<file path="src/rtl/glitch_scheduler.sv">
// glitch_scheduler
//   Owns the 8-bit core-rail DAC. Normally forwards core_dac one registered
//   cycle late. Once armed and triggered it waits cfg_offset cycles, then
//   drives a glitch level for cfg_width cycles. This repeats cfg_repeat times,
//   with cfg_gap cycles at core level between pulses, and then hands the DAC
//   back to core_dac.
//
// Ports
//   clk, reset        clock; synchronous active-high reset
//   core_dac          DAC code requested by pmic_core
//   cfg_offset/width/gap/level/repeat
//                     sequence configuration, latched on arm
//   arm               latch config and enter ARMED (IDLE only)
//   disarm            abort to IDLE from any state (highest priority)
//   trigger           start the sequence (ARMED only), level-sampled
//   dac_out           registered DAC code
//   glitch_active     high while dac_out holds the glitch level
//   busy              high in any state other than IDLE
//   done              one-cycle pulse after the final pulse
//   state             FSM state (debug)
module glitch_scheduler #(
  parameter int unsigned OFF_W       = 32,
  parameter int unsigned WID_W       = 16,
  parameter int unsigned CNT_W       = 8,
  parameter logic [7:0]  LEVEL_FLOOR = 8'h10
) (
  input  logic             clk,
  input  logic             reset,
  input  logic [7:0]       core_dac,
  input  logic [OFF_W-1:0] cfg_offset,
  input  logic [WID_W-1:0] cfg_width,
  input  logic [WID_W-1:0] cfg_gap,
  input  logic [7:0]       cfg_level,
  input  logic [CNT_W-1:0] cfg_repeat,
  input  logic             arm,
  input  logic             disarm,
  input  logic             trigger,
  output logic [7:0]       dac_out,
  output logic             glitch_active,
  output logic             busy,
  output logic             done,
  output logic [2:0]       state
);

  typedef enum logic [2:0] {
    S_IDLE   = 3'd0,
    S_ARMED  = 3'd1,
    S_OFFSET = 3'd2,
    S_PULSE  = 3'd3,
    S_GAP    = 3'd4
  } state_t;

  state_t           state_q;
  logic [OFF_W-1:0] off_q, off_cnt_q;
  logic [WID_W-1:0] wid_q, gap_q, wid_cnt_q, gap_cnt_q;
  logic [7:0]       lvl_q, dac_q;
  logic [CNT_W-1:0] left_q;
  logic             glitch_q, last_q, done_q;

  // Config after zero-to-one and floor substitutions
  logic [WID_W-1:0] wid_d, gap_d;
  logic [7:0]       lvl_d;
  logic [CNT_W-1:0] rep_d;

  always_comb begin
    wid_d = (cfg_width == '0) ? WID_W'(1) : cfg_width;
    gap_d = (cfg_gap == '0) ? WID_W'(1) : cfg_gap;
    lvl_d = (cfg_level < LEVEL_FLOOR) ? LEVEL_FLOOR : cfg_level;
    rep_d = (cfg_repeat == '0) ? CNT_W'(1) : cfg_repeat;
  end

  // dac_out/glitch_active are computed from the state being left, so a
  // PULSE entered at edge n shows the level from edge n+1 onwards. done is
  // delayed one extra cycle through last_q so it coincides with the first
  // post-pulse core value on dac_out.
  always_ff @(posedge clk) begin
    if (reset) begin
      state_q   <= S_IDLE;
      off_q     <= '0;
      wid_q     <= '0;
      gap_q     <= '0;
      lvl_q     <= '0;
      left_q    <= '0;
      off_cnt_q <= '0;
      wid_cnt_q <= '0;
      gap_cnt_q <= '0;
      dac_q     <= '0;
      glitch_q  <= 1'b0;
      last_q    <= 1'b0;
      done_q    <= 1'b0;
    end else begin
      last_q   <= 1'b0;
      done_q   <= last_q & ~disarm;
      dac_q    <= core_dac;
      glitch_q <= 1'b0;
      if (disarm) begin
        state_q <= S_IDLE;
      end else begin
        case (state_q)
          S_IDLE: begin
            if (arm) begin
              off_q   <= cfg_offset;
              wid_q   <= wid_d;
              gap_q   <= gap_d;
              lvl_q   <= lvl_d;
              left_q  <= rep_d;
              state_q <= S_ARMED;
            end
          end
          S_ARMED: begin
            if (trigger) begin
              if (off_q == '0) begin
                wid_cnt_q <= wid_q - WID_W'(1);
                state_q   <= S_PULSE;
              end else begin
                off_cnt_q <= off_q - OFF_W'(1);
                state_q   <= S_OFFSET;
              end
            end
          end
          S_OFFSET: begin
            if (off_cnt_q == '0) begin
              wid_cnt_q <= wid_q - WID_W'(1);
              state_q   <= S_PULSE;
            end else begin
              off_cnt_q <= off_cnt_q - OFF_W'(1);
            end
          end
          S_PULSE: begin
            dac_q    <= lvl_q;
            glitch_q <= 1'b1;
            if (wid_cnt_q == '0) begin
              if (left_q > CNT_W'(1)) begin
                left_q    <= left_q - CNT_W'(1);
                gap_cnt_q <= gap_q - WID_W'(1);
                state_q   <= S_GAP;
              end else begin
                last_q  <= 1'b1;
                state_q <= S_IDLE;
              end
            end else begin
              wid_cnt_q <= wid_cnt_q - WID_W'(1);
            end
          end
          S_GAP: begin
            if (gap_cnt_q == '0) begin
              wid_cnt_q <= wid_q - WID_W'(1);
              state_q   <= S_PULSE;
            end else begin
              gap_cnt_q <= gap_cnt_q - WID_W'(1);
            end
          end
          default: state_q <= S_IDLE;
        endcase
      end
    end
  end

  assign dac_out       = dac_q;
  assign glitch_active = glitch_q;
  assign done          = done_q;
  assign busy          = (state_q != S_IDLE);
  assign state         = state_q;

endmodule

</file>
<file path="config.mk">
export PLATFORM = ihp-sg13g2
export DESIGN_NAME = glitch_scheduler
export DESIGN_NICKNAME = d
export VERILOG_FILES = /design/src/rtl/glitch_scheduler.sv
export SDC_FILE = /design/constraint.sdc
export NUM_CORES = 1
export LEC_CHECK = 0
export ABC_AREA = 1
export BUFFER_PORTS_ARGS = -buffer_cell sg13g2_buf_4
export CAP_MARGIN = 40
export CORE_ASPECT_RATIO = 2
export CORE_MARGIN = 25
export CORE_UTILIZATION = 45
export CTS_CLUSTER_SIZE = 8
export DETAILED_ROUTE_END_ITERATION = 10
export MAX_ROUTING_LAYER = Metal4
export PLACE_DENSITY = 0.68
export SYNTH_ARGS = -nofsm -noshare
export SYNTH_HDL_FRONTEND = slang
export SYNTH_SLANG_ARGS = --single-unit
</file>
<file path="constraint.sdc">
create_clock -name clk -period 1.8 [get_ports clk]
set_input_delay 0.18 -clock clk [delete_from_list [all_inputs] [get_ports clk]]
set_output_delay 0.18 -clock clk [all_outputs]
set_load 0.05 [all_outputs]
</file>
# Yosys cells after proc, flatten, opt, wreduce, memory -nomap -nowiden
# Cells that the tools add are included.
# Widths: inputs -> output; s select.
# classes
addsub	7
magnitude_cmp	2
eq_ne	15
n_mux	34
n_bitwise	4
reduce_logical	21
# ops
cell	n
$mux 16	10
$mux 32	3
$logic_not 16->1	4
$logic_not 32->1	2
$pmux 16 s4	1
$pmux 32 s2	1
$sub 16x1->16 const B	4
$sub 32x1->32 const B	2
$mux 8	7
$pmux 16 s2	1
$ne 2x2->1 const B	11
$reduce_and 5->1	4
$mux 3	6
$pmux 8 s2	1
$pmux 3 s5	1
$gt 8x1->1 const B	1
$logic_not 8->1	1
$lt 8x5->1 const B	1
$sub 8x1->8 const B	1
$reduce_and 7->1	1
$eq 3x2->1 const B	2
$reduce_bool 2->1	3
$reduce_bool 4->1	1
$reduce_or 4->1	1
other kinds (9)	13
# word_totals
register_bits	158
input_bits	93
wordCells	96

# Depth between registers and ports, before layout
# Gate-level depths: netlist of the first run.
# depth
word_depth	4
ltp_mapped	20
ltp_nobuf	20

# Least setup slack after synthesis of the first run
# No wires, ideal clock.
# synth_timing
path_kind	reg-to-reg
from	register state_q[2] (netlist: state[2])
to	register off_cnt_q[29]
setup_ns	0.127
arrival_ns	2.005
t_required_ns	1.673
path_slack_ns	-0.331
path_stages_with_launch	17
synth_period_minus_slack_ns	2.131
cell_sequence	dfrbpq_1 -> nor2_2 -> nand2_2 -> buf_8 -> nand2_1 -> nand2_2 -> nand3_1 -> nor3_2 -> nand4_1 -> nor3_2 -> nand4_1 -> buf_4 -> nor2_2 -> nand2_2 -> nor2b_2 -> xor2_1 -> a21oi_1
# synth_via
elab_chain_len	3
# synth_rtl
element	line_no	rtl
start, declared	53	state_t state_q;
start signal, assigned	78	state_q <= S_IDLE;
start signal, assigned	97	state_q <= S_IDLE;
start signal, assigned	107	state_q <= S_ARMED;
$eq 3x2->1 or $eq 3x1->1 (tied branches)	99	case (state_q)
$ne 2x2->1 (no line) or $reduce_bool 2->1 (tied branches)	-	
$reduce_and 5->1 (no line)	-	
end signal, assigned	116	off_cnt_q <= off_q - OFF_W'(1);
end signal, assigned	126	off_cnt_q <= off_cnt_q - OFF_W'(1);
end, declared	54	logic [OFF_W-1:0] off_q, off_cnt_q;
# Parallel ways exist; a longest one is shown, timed or not.
# A chain may end at the register's enable or synchronous reset.

# Final worst setup path of the first run
# layout_timing
from	register state_q[2] (netlist: state[2])
to	register off_cnt_q[26]
# The elaborated chain is that of the path after synthesis.

==> results of run 1 <==
## worst max-delay path by stage
| stage | startpoint | endpoint | slack (ps) | cells after the start |
|---|---|---|---|---|
| floorplan | state[2]$_SDFFE_PP0P_ | off_cnt_q[29]$_SDFFE_PP0P_ | -190 | 16 |
| global placement | state[2]$_SDFFE_PP0P_ | off_cnt_q[30]$_SDFFE_PP0P_ | -200 | 14 |
| detailed placement | state[2]$_SDFFE_PP0P_ | off_cnt_q[30]$_SDFFE_PP0P_ | -210 | 14 |
| CTS | state[2]$_SDFFE_PP0P_ | off_cnt_q[27]$_SDFFE_PP0P_ | -110 | 15 |
| global route | state[2]$_SDFFE_PP0P_ | off_cnt_q[27]$_SDFFE_PP0P_ | -330 | 16 |
| finish | state[2]$_SDFFE_PP0P_ | off_cnt_q[26]$_SDFFE_PP0P_ | -160 | 15 |
## what timing repair did
action,in CTS,in global routing
setup buffers,20,26
pin swaps,14,21
endpoints found under the setup margin,37,55
endpoints found under the hold margin,33,8
gates resized for setup,14,31
hold buffers,32,8
## stage by stage
step / setup WS [ps] / cells / setup TNS (ps) / utilization (%)
2_1_floorplan: -195 / 1219 / -2470 / -
3_3_place_gp: -199 / 1463 / -2760 / 57.0
3_5_place_dp: -210 / 1463 / -2930 / 57.0
4_1_cts: -114 / 1567 / -1680 / 63.6
5_1_grt: -328 / 1597 / -6780 / 65.0
6_report: -156 / 1597 / -2590 / 65.0
## flip-flops by register name, indices dropped and copies added, names as in the netlist
register,count
lvl_q,8
off_q,32
wid_cnt_q,16
wid_q,16
state,3
gap_cnt_q,16
done,1
last_q,1
off_cnt_q,32
dac_out,8
gap_q,16
left_q,8
glitch_active,1
## cell families (layout without fill, tap and decap cells)
kind of cell           count (synthesis)  in the layout  synth area share [%]
AO/OA/AOI/OAI                        374            374                  22.2
XOR/XNOR                              32             32                  2.97
buffers and inverters                189            567                  7.84
flip-flops                           158            158                  49.6
multiplexers                           2              2                 0.232
other                                  1            158                0.0465
AND/OR/NAND/NOR                      306            306                  17.1
## power by group through the flow
stage	Combinational (mW)	Sequential [mW]	Clock, mW
floorplan	0.810	5.18	0
global placement	1.32	5.19	0
detailed placement	1.34	5.20	0
CTS	1.42	5.16	3.88
global route	1.65	5.17	4.05
finish	1.50	5.16	3.84
## Yosys cell counts
cell type,instances,area (µm²)
o21ai_1,201,1820
dfrbpq_1,158,7740
a21oi_1,156,1420
inv_1,123,670
nand2_1,106,769
nor2_1,60,435
buf_1,51,370
nor4_1,35,381
xor2_1,18,261
nand3_1,17,154
xnor2_1,14,203
nor2_2,13,142
nand2_2,12,131
nor3_1,12,109
nand4_1,11,120
nor2b_1,11,99.8
a21o_1,9,114
nand2b_1,9,81.6
nor2b_2,8,102
buf_2,6,54.4
a221oi_1,5,72.6
buf_4,4,58.1
nor3_2,4,65.3
and2_1,3,27.2
a21oi_2,2,29.0
buf_8,2,47.2
inv_2,2,14.5
mux2_1,2,36.3
nand3b_1,2,25.4
a22oi_1,1,10.8
and3_1,1,12.7
inv_4,1,10.9
or2_1,1,9.07
or4_1,1,14.5
tiehi,1,7.26
## layout make-up
class | count | share of cell area (%)
inverters | 126 | 3.20
multi-input cells | 714 | 30.8
clock buffers | 50 | 6.81
tie cells | 158 | 5.16
repair buffers | 389 | 19.1
clock inverters | 2 | 0.0490
flip-flops and latches | 158 | 34.9
## metal layers
layer | vias up | GRT usage [%] | wire length [µm] | part of all wire (%)
Metal4 | 0 | 0.165 | 1780 | 5.0
Metal1 | 4636 | - | - | -
Metal2 | 3747 | 24.5 | 21400 | 60
Metal3 | 240 | 10.3 | 12400 | 35
Metal5 | - | - | 0 | 0
## critical path, delay by kind of cell (launching register included)
family                 cells  cell delay [ps]
and+or+nand+nor           12             1360
buffers and inverters      2              210
AOI/OAI and AO/OA          1               60
DFF                        1              200
==> results.json, run 1 <==
{
  "status": "complete, but fails checks",
  "violations": "max-fanout violations, negative setup slack",
  "p_switching_mw": 2.10,
  "p_per_area_nw_per_um2": 473,
  "crit_required_ps": 2050,
  "drt_wl_total_um": 35500,
  "finalClockSkew_ps": 14.1,
  "final.period_utilization_pct": 109,
  "place.gp.congestion": 0.684,
  "worstPathMaxFanout": 4,
  "initialDrtViolationCount": 579,
  "min_path_type": "primary input to flop",
  "io_buffers": 106,
  "path_class": "flop to flop",
  "diodes": 0,
  "nWellTaps": 0,
  "yosysSeqAreaShare_pct": 49.6,
  "cellLeakagePower_nw": 894,
  "die_y_um": 313,
  "cts_buffer_depth": 3,
  "cts_tree": "built",
  "setup_violations": 27,
  "drv_fanout": 1,
  "layout_setup_ws_ps": -156,
  "seq_power_share_pct": 49.1,
  "internal_power_mw": 8.40,
  "ctsHtreeMaxLevel": 5,
  "syn_area_um2": 15600,
  "hold_viol": 0,
  "p_total_mw": 10.5,
  "insertion_delay_ps": 380,
  "die_area_um2": 57000,
  "drv_slew": 0,
  "slew_headroom_pct": 86.3,
  "drt_pass1_iterations": 4,
  "dp_hpwl_um": 27400,
  "syn_area_per_cell_um2": 14.7,
  "clkTransAtPathRegs_ps": 30,
  "cp.arrival_ps": 2200,
  "grt_pass1_vias": 8367,
  "path_cells": "nor2_2 -> buf_1 -> nand3_1 -> nand2_2 -> nand3_1 -> nor3_2 -> nand4_1 -> nor3_2 -> nand4_1 -> buf_4 -> nor2_2 -> nand2_2 -> nor2b_2 -> or2_1 -> a21oi_1",
  "postLayoutCellArea_um2": 22200,
  "via_per_inst": 5.40,
  "cts_num_sinks": 158,
  "hold_start": "cfg_width[1]",
  "critPathCaptureType": "flop",
  "rr_startpoint": "state[2]$_SDFFE_PP0P_",
  "ys_ff_latch": 158,
  "start_util_pct": 45.7,
  "core_um2": 34200,
  "slowest_stage": "dfrbpq_2",
  "vias": 8623,
  "yosys_warnings": 1,
  "r2r_slack_ps": -160,
  "multi_input_area_um2": 6840,
  "route.detailed.drc": 0,
  "grt_pass1_wl_um": 54800,
  "rsz0062_at_grt": "yes",
  "regArea_um2": 7750,
  "drv_cap": 0,
  "max-vdd-ir-drop_mv": 6.86,
  "drive_above_1_share_pct": 18.2,
  "whs_path_depth": 3,
  "hold_slack_ps": 27.5,
  "grt_overflow": 0,
  "pwr-share-comb_pct": 14.3,
  "fmax_mhz": 511,
  "dpl_cell_area_um2": 19500,
  "io_pins": 107,
  "worstMarginPinSlew_ps": 344,
  "ant_nets": 0,
  "drt-wirelength-per-cell_um": 22.2,
  "grt_usage_pct": 11.5,
  "nets": 1689,
  "startpoint_type": "flop",
  "ys_types": 35,
  "min_to": "wid_q[1]$_SDFFE_PP0P_",
  "r2r_cells": 15,
  "worstReg2RegEnd": "off_cnt_q[26]$_SDFFE_PP0P_",
  "period_needed_ps": 1960,
  "grt_max_degree": 17,
  "root_buffer": "buf_8",
  "die_x_um": 182,
  "rows": 69,
  "cpPeakStageDelay_ps": 200,
  "p_sw_share_pct": 20.0,
  "layout_commonest_cell": "o21ai_1",
  "antenna_found_initial": 0,
  "clkPwrFrac_pct": 36.6,
  "fill_cells": 1794,
  "cts_buffers": 49,
  "synth_cells": 1062,
  "final_cell_mix": "o21ai_1, buf_1, tiehi",
  "syn_to_final_growth_pct": 42.2
}
(Power assumes the default switching activity.)
==> run 2, diff against run 1 <==
- GPL_TIMING_DRIVEN: not set -> 0
==> run 2 against run 1 <==
The flow still finishes with violations (max-fanout violations, negative setup slack). Critical path depth rose by 5. Non-clock buffer count is 11 higher. Sequential share of layout area fell by 1.8 points. Setup slack got worse by 220 ps. Utilization rose by 3.5 points. Count of clock-buffer cells in the layout rose by 2. Register-to-register slack worse by 220 ps. Worst hold slack worse by 4.6 ps. Combinational power up 15%. Final area up 5.5%.
==> results.json, run 2 (same netlist as run 1, synthesis figures left out) <==
{
  "status": "complete, but fails checks",
  "violations": "max-fanout violations, negative setup slack",
  "cp.arrival_ps": 2440,
  "p_total_mw": 10.7,
  "drv_slew": 0,
  "dr.max_layer_used": "Metal4",
  "startpoint_type": "flop",
  "die_y_um": 313,
  "layout_commonest_cell": "o21ai_1",
  "period_needed_ps": 2180,
  "cts_buffer_depth": 3,
  "critPathCaptureType": "flop",
  "route.metal4.wl_um": 4280,
  "path_cells": "buf_2 -> nor2_2 -> nand2_2 -> buf_8 -> buf_16 -> buf_16 -> buf_16 -> buf_16 -> buf_16 -> buf_16 -> buf_16 -> buf_16 -> buf_8 -> o21ai_1 -> nand3_1 -> nor3_2 -> nand4_1 -> nand2_1 -> nor2b_2 -> nor2b_1",
  "crit_buf_inv": 11,
  "route.detailed.drc": 0,
  "initialDrtViolationCount": 796,
  "nets": 1700,
  "setup_violations": 42,
  "grt_pass1_wl_um": 64100,
  "layout_setup_ws_ps": -380,
  "slowest_stage": "nand3_1",
  "min_path_type": "primary input to flop",
  "via_per_inst": 5.83,
  "slew_headroom_pct": 84.7,
  "finalSetupTns_ps": -11210,
  "dp_cells": 1383,
  "grt_overflow": 0,
  "diodes": 0,
  "drt-wirelength-per-cell_um": 27.0,
  "preCtsSetupSlack_ps": -1560,
  "dp_hpwl_um": 30900,
  "vias": 9394,
  "place.gp.congestion": 0.693,
  "cts_num_sinks": 158,
  "grt_usage_pct": 13.9,
  "wl_metal2_um": 24300,
  "antenna_found_initial": 0,
  "crit_family": "simple AND/OR/NAND/NOR gates",
  "utilization_pct": 68.5,
  "syn_to_final_growth_pct": 49.9,
  "die_x_um": 182,
  "io_buffers": 105,
  "ctsHtreeMaxLevel": 5,
  "root_buffer": "buf_8",
  "fin_cells": 1610,
  "clkTransAtPathRegs_ps": 30,
  "drv_cap": 0,
  "cts_tree": "built",
  "fmax_mhz": 459,
  "drt_pass1_iterations": 5,
  "final_cell_mix": "o21ai_1, buf_1, tiehi",
  "max-vdd-ir-drop_mv": 8.73,
  "cts_buffers": 49,
  "insertion_delay_ps": 380,
  "fill_cells": 1633,
  "grt_pass1_vias": 8948,
  "path_class": "flop to flop",
  "final.period_utilization_pct": 121,
  "cpPeakStageDelay_ps": 200,
  "worstPathMaxFanout": 7,
  "cellLeakagePower_nw": 871,
  "rows": 69,
  "crit_top_cell": "buf_16",
  "drt_wl_total_um": 43400,
  "io_pins": 107,
  "p_per_area_nw_per_um2": 459,
  "start_util_pct": 45.7,
  "drive_above_1_share_pct": 22.0,
  "worstMarginPinSlew_ps": 385,
  "grt_max_degree": 17,
  "core_um2": 34200,
  "largestRegisters": "off_cnt_q: 32 flops, off_q: 32 flops",
  "finalClockSkew_ps": 12.7,
  "ant_nets": 0,
  "die_area_um2": 57000,
  "dr_wl_metal3_um": 14800,
  "rsz0062_at_grt": "yes",
  "crit_required_ps": 2060,
  "nWellTaps": 0,
  "hold_viol": 0,
  "drv_fanout": 1
}
-- run 2: changes by cell type in the layout (fill, tap and decap cells not counted), moves of 6 or more --
| cell | delta |
|---|---|
| a21oi_2 | +6 |
| buf_16 | +26 |
| nor2_1 | -7 |
| nor2_2 | +7 |
| a21oi_1 | -6 |
| nand2_2 | +10 |
| buf_1 | -15 |
| nand2_1 | -10 |
| dlygate4sd3_1 | -9 |
-- run 2: final timing paths --
kind	startpoint	end	slack, ps	depth (start not counted)
max reg2reg	state[0]$_SDFFE_PP0P_	off_cnt_q[30]$_SDFFE_PP0P_	-380	20
min reg2reg	last_q$_SDFF_PP0_	done$_SDFF_PP0_	260	1
min	cfg_offset[24]	off_q[24]$_SDFFE_PP0P_	20	3
max	state[0]$_SDFFE_PP0P_	off_cnt_q[30]$_SDFFE_PP0P_	-380	20
-- run 2: final cells by class --
cell class | instances | area, µm² | area share, %
buffer | 59 | 889 | 3.80
sequential | 158 | 7750 | 33.1
tie | 158 | 1150 | 4.90
multi-input combinational | 714 | 6940 | 29.7
inverter | 126 | 719 | 3.07
timing repair buffer | 341 | 4430 | 18.9
clock inverter | 2 | 10.9 | 0.0465
clock buffer | 52 | 1530 | 6.52
-- run 2: timing repair --
item,CTS,global route
endpoints found under the hold margin,27,4
pin swaps,37,43
hold buffers,27,4
setup buffers,134,36
setup endpoints to repair,118,125
gates resized for setup,148,71
gates cloned,0,0
-- run 2: tightest hold or removal path: cells and delay by family --
family / cells / cell delay [ps]
compound gates: 2 / 120
buf+inv: 1 / 60
-- run 2: stage by stage --
step	hold slack, ps	cell area (µm²)
after floorplan	246	16800
after global placement	251	18300
after detailed placement	254	18800
after CTS	0.0201	22900
after global routing	1.11	23400
final	23.0	23400
-- run 2: per-layer routing --
metal	GRT usage, %	vias to the layer above
Metal3	12.0	471
Metal1	-	4646
Metal5	-	-
Metal4	1.54	0
Metal2	28.7	4277
-- run 2: power by group --
| part | total (mW) | switching (mW) | internal, mW |
|---|---|---|---|
| clock network | 3.86 | 1.21 | 2.66 |
| logic | 1.72 | 0.924 | 0.794 |
| registers | 5.16 | 0.0940 | 5.07 |
==> run 3, diff against run 2 <==
- SETUP_SLACK_MARGIN: not set -> 0.2
==> run 3 against run 2 <==
The flow still finishes with violations (max-fanout violations, negative setup slack). Fmax down 14%. Global-route usage up 0.25 points. Setup slack worse by 360 ps. Sequential cell count unchanged. Combinational power up 13%. Sequential power about the same. Utilization up 3.3 points. First-iteration DRC count up 37%. Final area up 4.9%. Clock skew down 2.3 ps.
==> results.json, run 3 (same netlist as run 1, synthesis figures left out) <==
{
  "rr_startpoint": "state[0]$_SDFFE_PP0P_",
  "rsz0062_at_grt": "yes",
  "place.gp.congestion": 0.664,
  "ctsHtreeMaxLevel": 5,
  "startpoint_type": "flop",
  "critPathLaunch": "state[0]$_SDFFE_PP0P_",
  "cpPeakStageDelay_ps": 200,
  "grt_overflow": 0,
  "drive_above_1_share_pct": 23.1,
  "antenna_found_initial": 0,
  "cellLeakagePower_nw": 825,
  "drv_fanout": 1,
  "die_x_um": 182,
  "drt-wirelength-per-cell_um": 27.3,
  "root_buffer": "buf_8",
  "seq_power_share_pct": 46.9,
  "grt_pass1_vias": 9147,
  "crit_end": "wid_cnt_q[3]$_SDFFE_PP0P_",
  "die_area_um2": 57000,
  "nWellTaps": 0,
  "slowest_stage": "dfrbpq_2",
  "setup_violations": 60,
  "layout_commonest_cell": "buf_1",
  "slew_headroom_pct": 85.8,
  "route.metal4.wl_um": 5800,
  "initialDrtViolationCount": 1090,
  "worstReg2RegEnd": "wid_cnt_q[3]$_SDFFE_PP0P_",
  "final_cell_mix": "buf_1, o21ai_1, tiehi",
  "violations": "max-fanout violations, negative setup slack",
  "p_sw_share_pct": 21.4,
  "path_class": "flop to flop",
  "start_util_pct": 45.7,
  "wl_metal2_um": 25700,
  "rows": 69,
  "fill_cells": 1501,
  "die_y_um": 313,
  "final.period_utilization_pct": 141,
  "p_switching_mw": 2.35,
  "min_path_type": "primary input to flop",
  "drv_cap": 0,
  "crit_top_cell": "buf_1",
  "worstPathMaxFanout": 4,
  "fmax_mhz": 394,
  "grt_usage_pct": 14.2,
  "period_needed_ps": 2540,
  "utilization_pct": 71.8,
  "route.detailed.drc": 0,
  "r2r_cells": 29,
  "via_per_inst": 5.89,
  "worstMarginPinSlew_ps": 356,
  "vias": 10200,
  "finalClockSkew_ps": 10.4,
  "drv_slew": 0,
  "dr_wl_metal3_um": 15500,
  "nets": 1815,
  "io_pins": 107,
  "drt_pass1_iterations": 5,
  "max-vdd-ir-drop_mv": 9.87,
  "clkPwrFrac_pct": 35.4,
  "dp_hpwl_um": 30300,
  "core_um2": 34200,
  "cp.arrival_ps": 2790,
  "status": "complete, but fails checks",
  "clkTransAtPathRegs_ps": 30,
  "crit_required_ps": 2050,
  "cts_tree": "built",
  "critPathCaptureType": "flop",
  "ant_nets": 0,
  "largestRegisters": "off_cnt_q: 32 flops, off_q: 32 flops",
  "pwr-share-comb_pct": 17.7,
  "p_per_area_nw_per_um2": 448,
  "internal_power_mw": 8.64,
  "diodes": 0,
  "insertion_delay_ps": 380,
  "cts_buffers": 49,
  "layout_setup_ws_ps": -738,
  "cts_num_sinks": 158,
  "grt_pass1_wl_um": 65500,
  "preCtsSetupSlack_ps": -1300,
  "syn_to_final_growth_pct": 57.2,
  "io_buffers": 105,
  "drt_wl_total_um": 47000,
  "cts_buffer_depth": 3,
  "r2r_slack_ps": -740,
  "hold_viol": 0,
  "grt_max_degree": 17
}
[run 3: changes by cell type in the layout (fill, tap and decap cells not counted), moves of 5 or more]
cell    delta
buf_1     +84
buf_2     +18
buf_8     +15
nor3_1     -5
nor3_2     +5
[run 3: per-layer routing]
layer	vias to the layer above	part of all wire (%)	GRT usage, %
Metal5	-	0	-
Metal4	0	12	1.17
Metal3	744	33	12.0
Metal2	4539	55	30.0
Metal1	4877	-	-
[run 3: layout make-up]
| cell class | instances | area, µm² | share of cell area, % |
|---|---|---|---|
| plain buffers | 63 | 1010 | 4.09 |
| inverters | 126 | 742 | 3.02 |
| clock inverters | 2 | 10.9 | 0.0443 |
| repair buffers | 452 | 5370 | 21.9 |
| flip-flops and latches | 158 | 7750 | 31.6 |
| clock buffers | 51 | 1520 | 6.19 |
| multi-input cells | 714 | 7010 | 28.5 |
| tie cells | 158 | 1150 | 4.67 |
[run 3: stage by stage]
step	instances	setup TNS, ps	power, mW	area [µm²]	hold WS, ps
2_1_floorplan	1219	-2470	6.00	16900	246
3_3_place_gp	1324	-12330	6.37	18400	250
3_5_place_dp	1383	-54960	6.43	18800	252
4_1_cts	1648	-10130	10.7	23500	0.414
5_1_grt	1724	-34470	11.3	24600	6.20
6_report	1724	-25420	11.0	24600	18.2
[run 3: power by group through the flow]
| stage | logic, mW | clock network, mW | registers (mW) |
|---|---|---|---|
| 5_1_grt | 2.10 | 4.07 | 5.17 |
| 3_3_place_gp | 1.19 | 0 | 5.19 |
| 4_1_cts | 1.63 | 3.89 | 5.16 |
| 2_1_floorplan | 0.820 | 0 | 5.18 |
| 3_5_place_dp | 1.24 | 0 | 5.19 |
| 6_report | 1.94 | 3.89 | 5.16 |
[run 3: worst min-delay path by stage]
stage / start / to / slack, ps / depth (start not counted)
6_report: cfg_offset[18] / off_q[18]$_SDFFE_PP0P_ / 20 / 3
5_1_grt: cfg_offset[12] / off_q[12]$_SDFFE_PP0P_ / 6 / 3
3_3_place_gp: last_q$_SDFF_PP0_ / done$_SDFF_PP0_ / 250 / 1
3_5_place_dp: last_q$_SDFF_PP0_ / done$_SDFF_PP0_ / 250 / 1
2_1_floorplan: last_q$_SDFF_PP0_ / done$_SDFF_PP0_ / 250 / 1
4_1_cts: cfg_gap[12] / gap_q[12]$_SDFFE_PP0P_ / 0.4 / 3
[run 3: worst max-delay path, delay by kind of cell (launching register included)]
family	cells	cell delay (ps)
buffers and inverters	22	1640
AND/OR/NAND/NOR	6	460
flip-flops	1	200
AO/OA/AOI/OAI	1	120
[run 3: timing repair]
action / in CTS / in global routing
gates cloned: 0 / 0
setup buffers: 184 / 76
setup endpoints to repair: 153 / 124
gates resized for setup: 185 / 90
pin swaps: 50 / 58
hold endpoints to repair: 28 / 0
hold buffers: 28 / 0
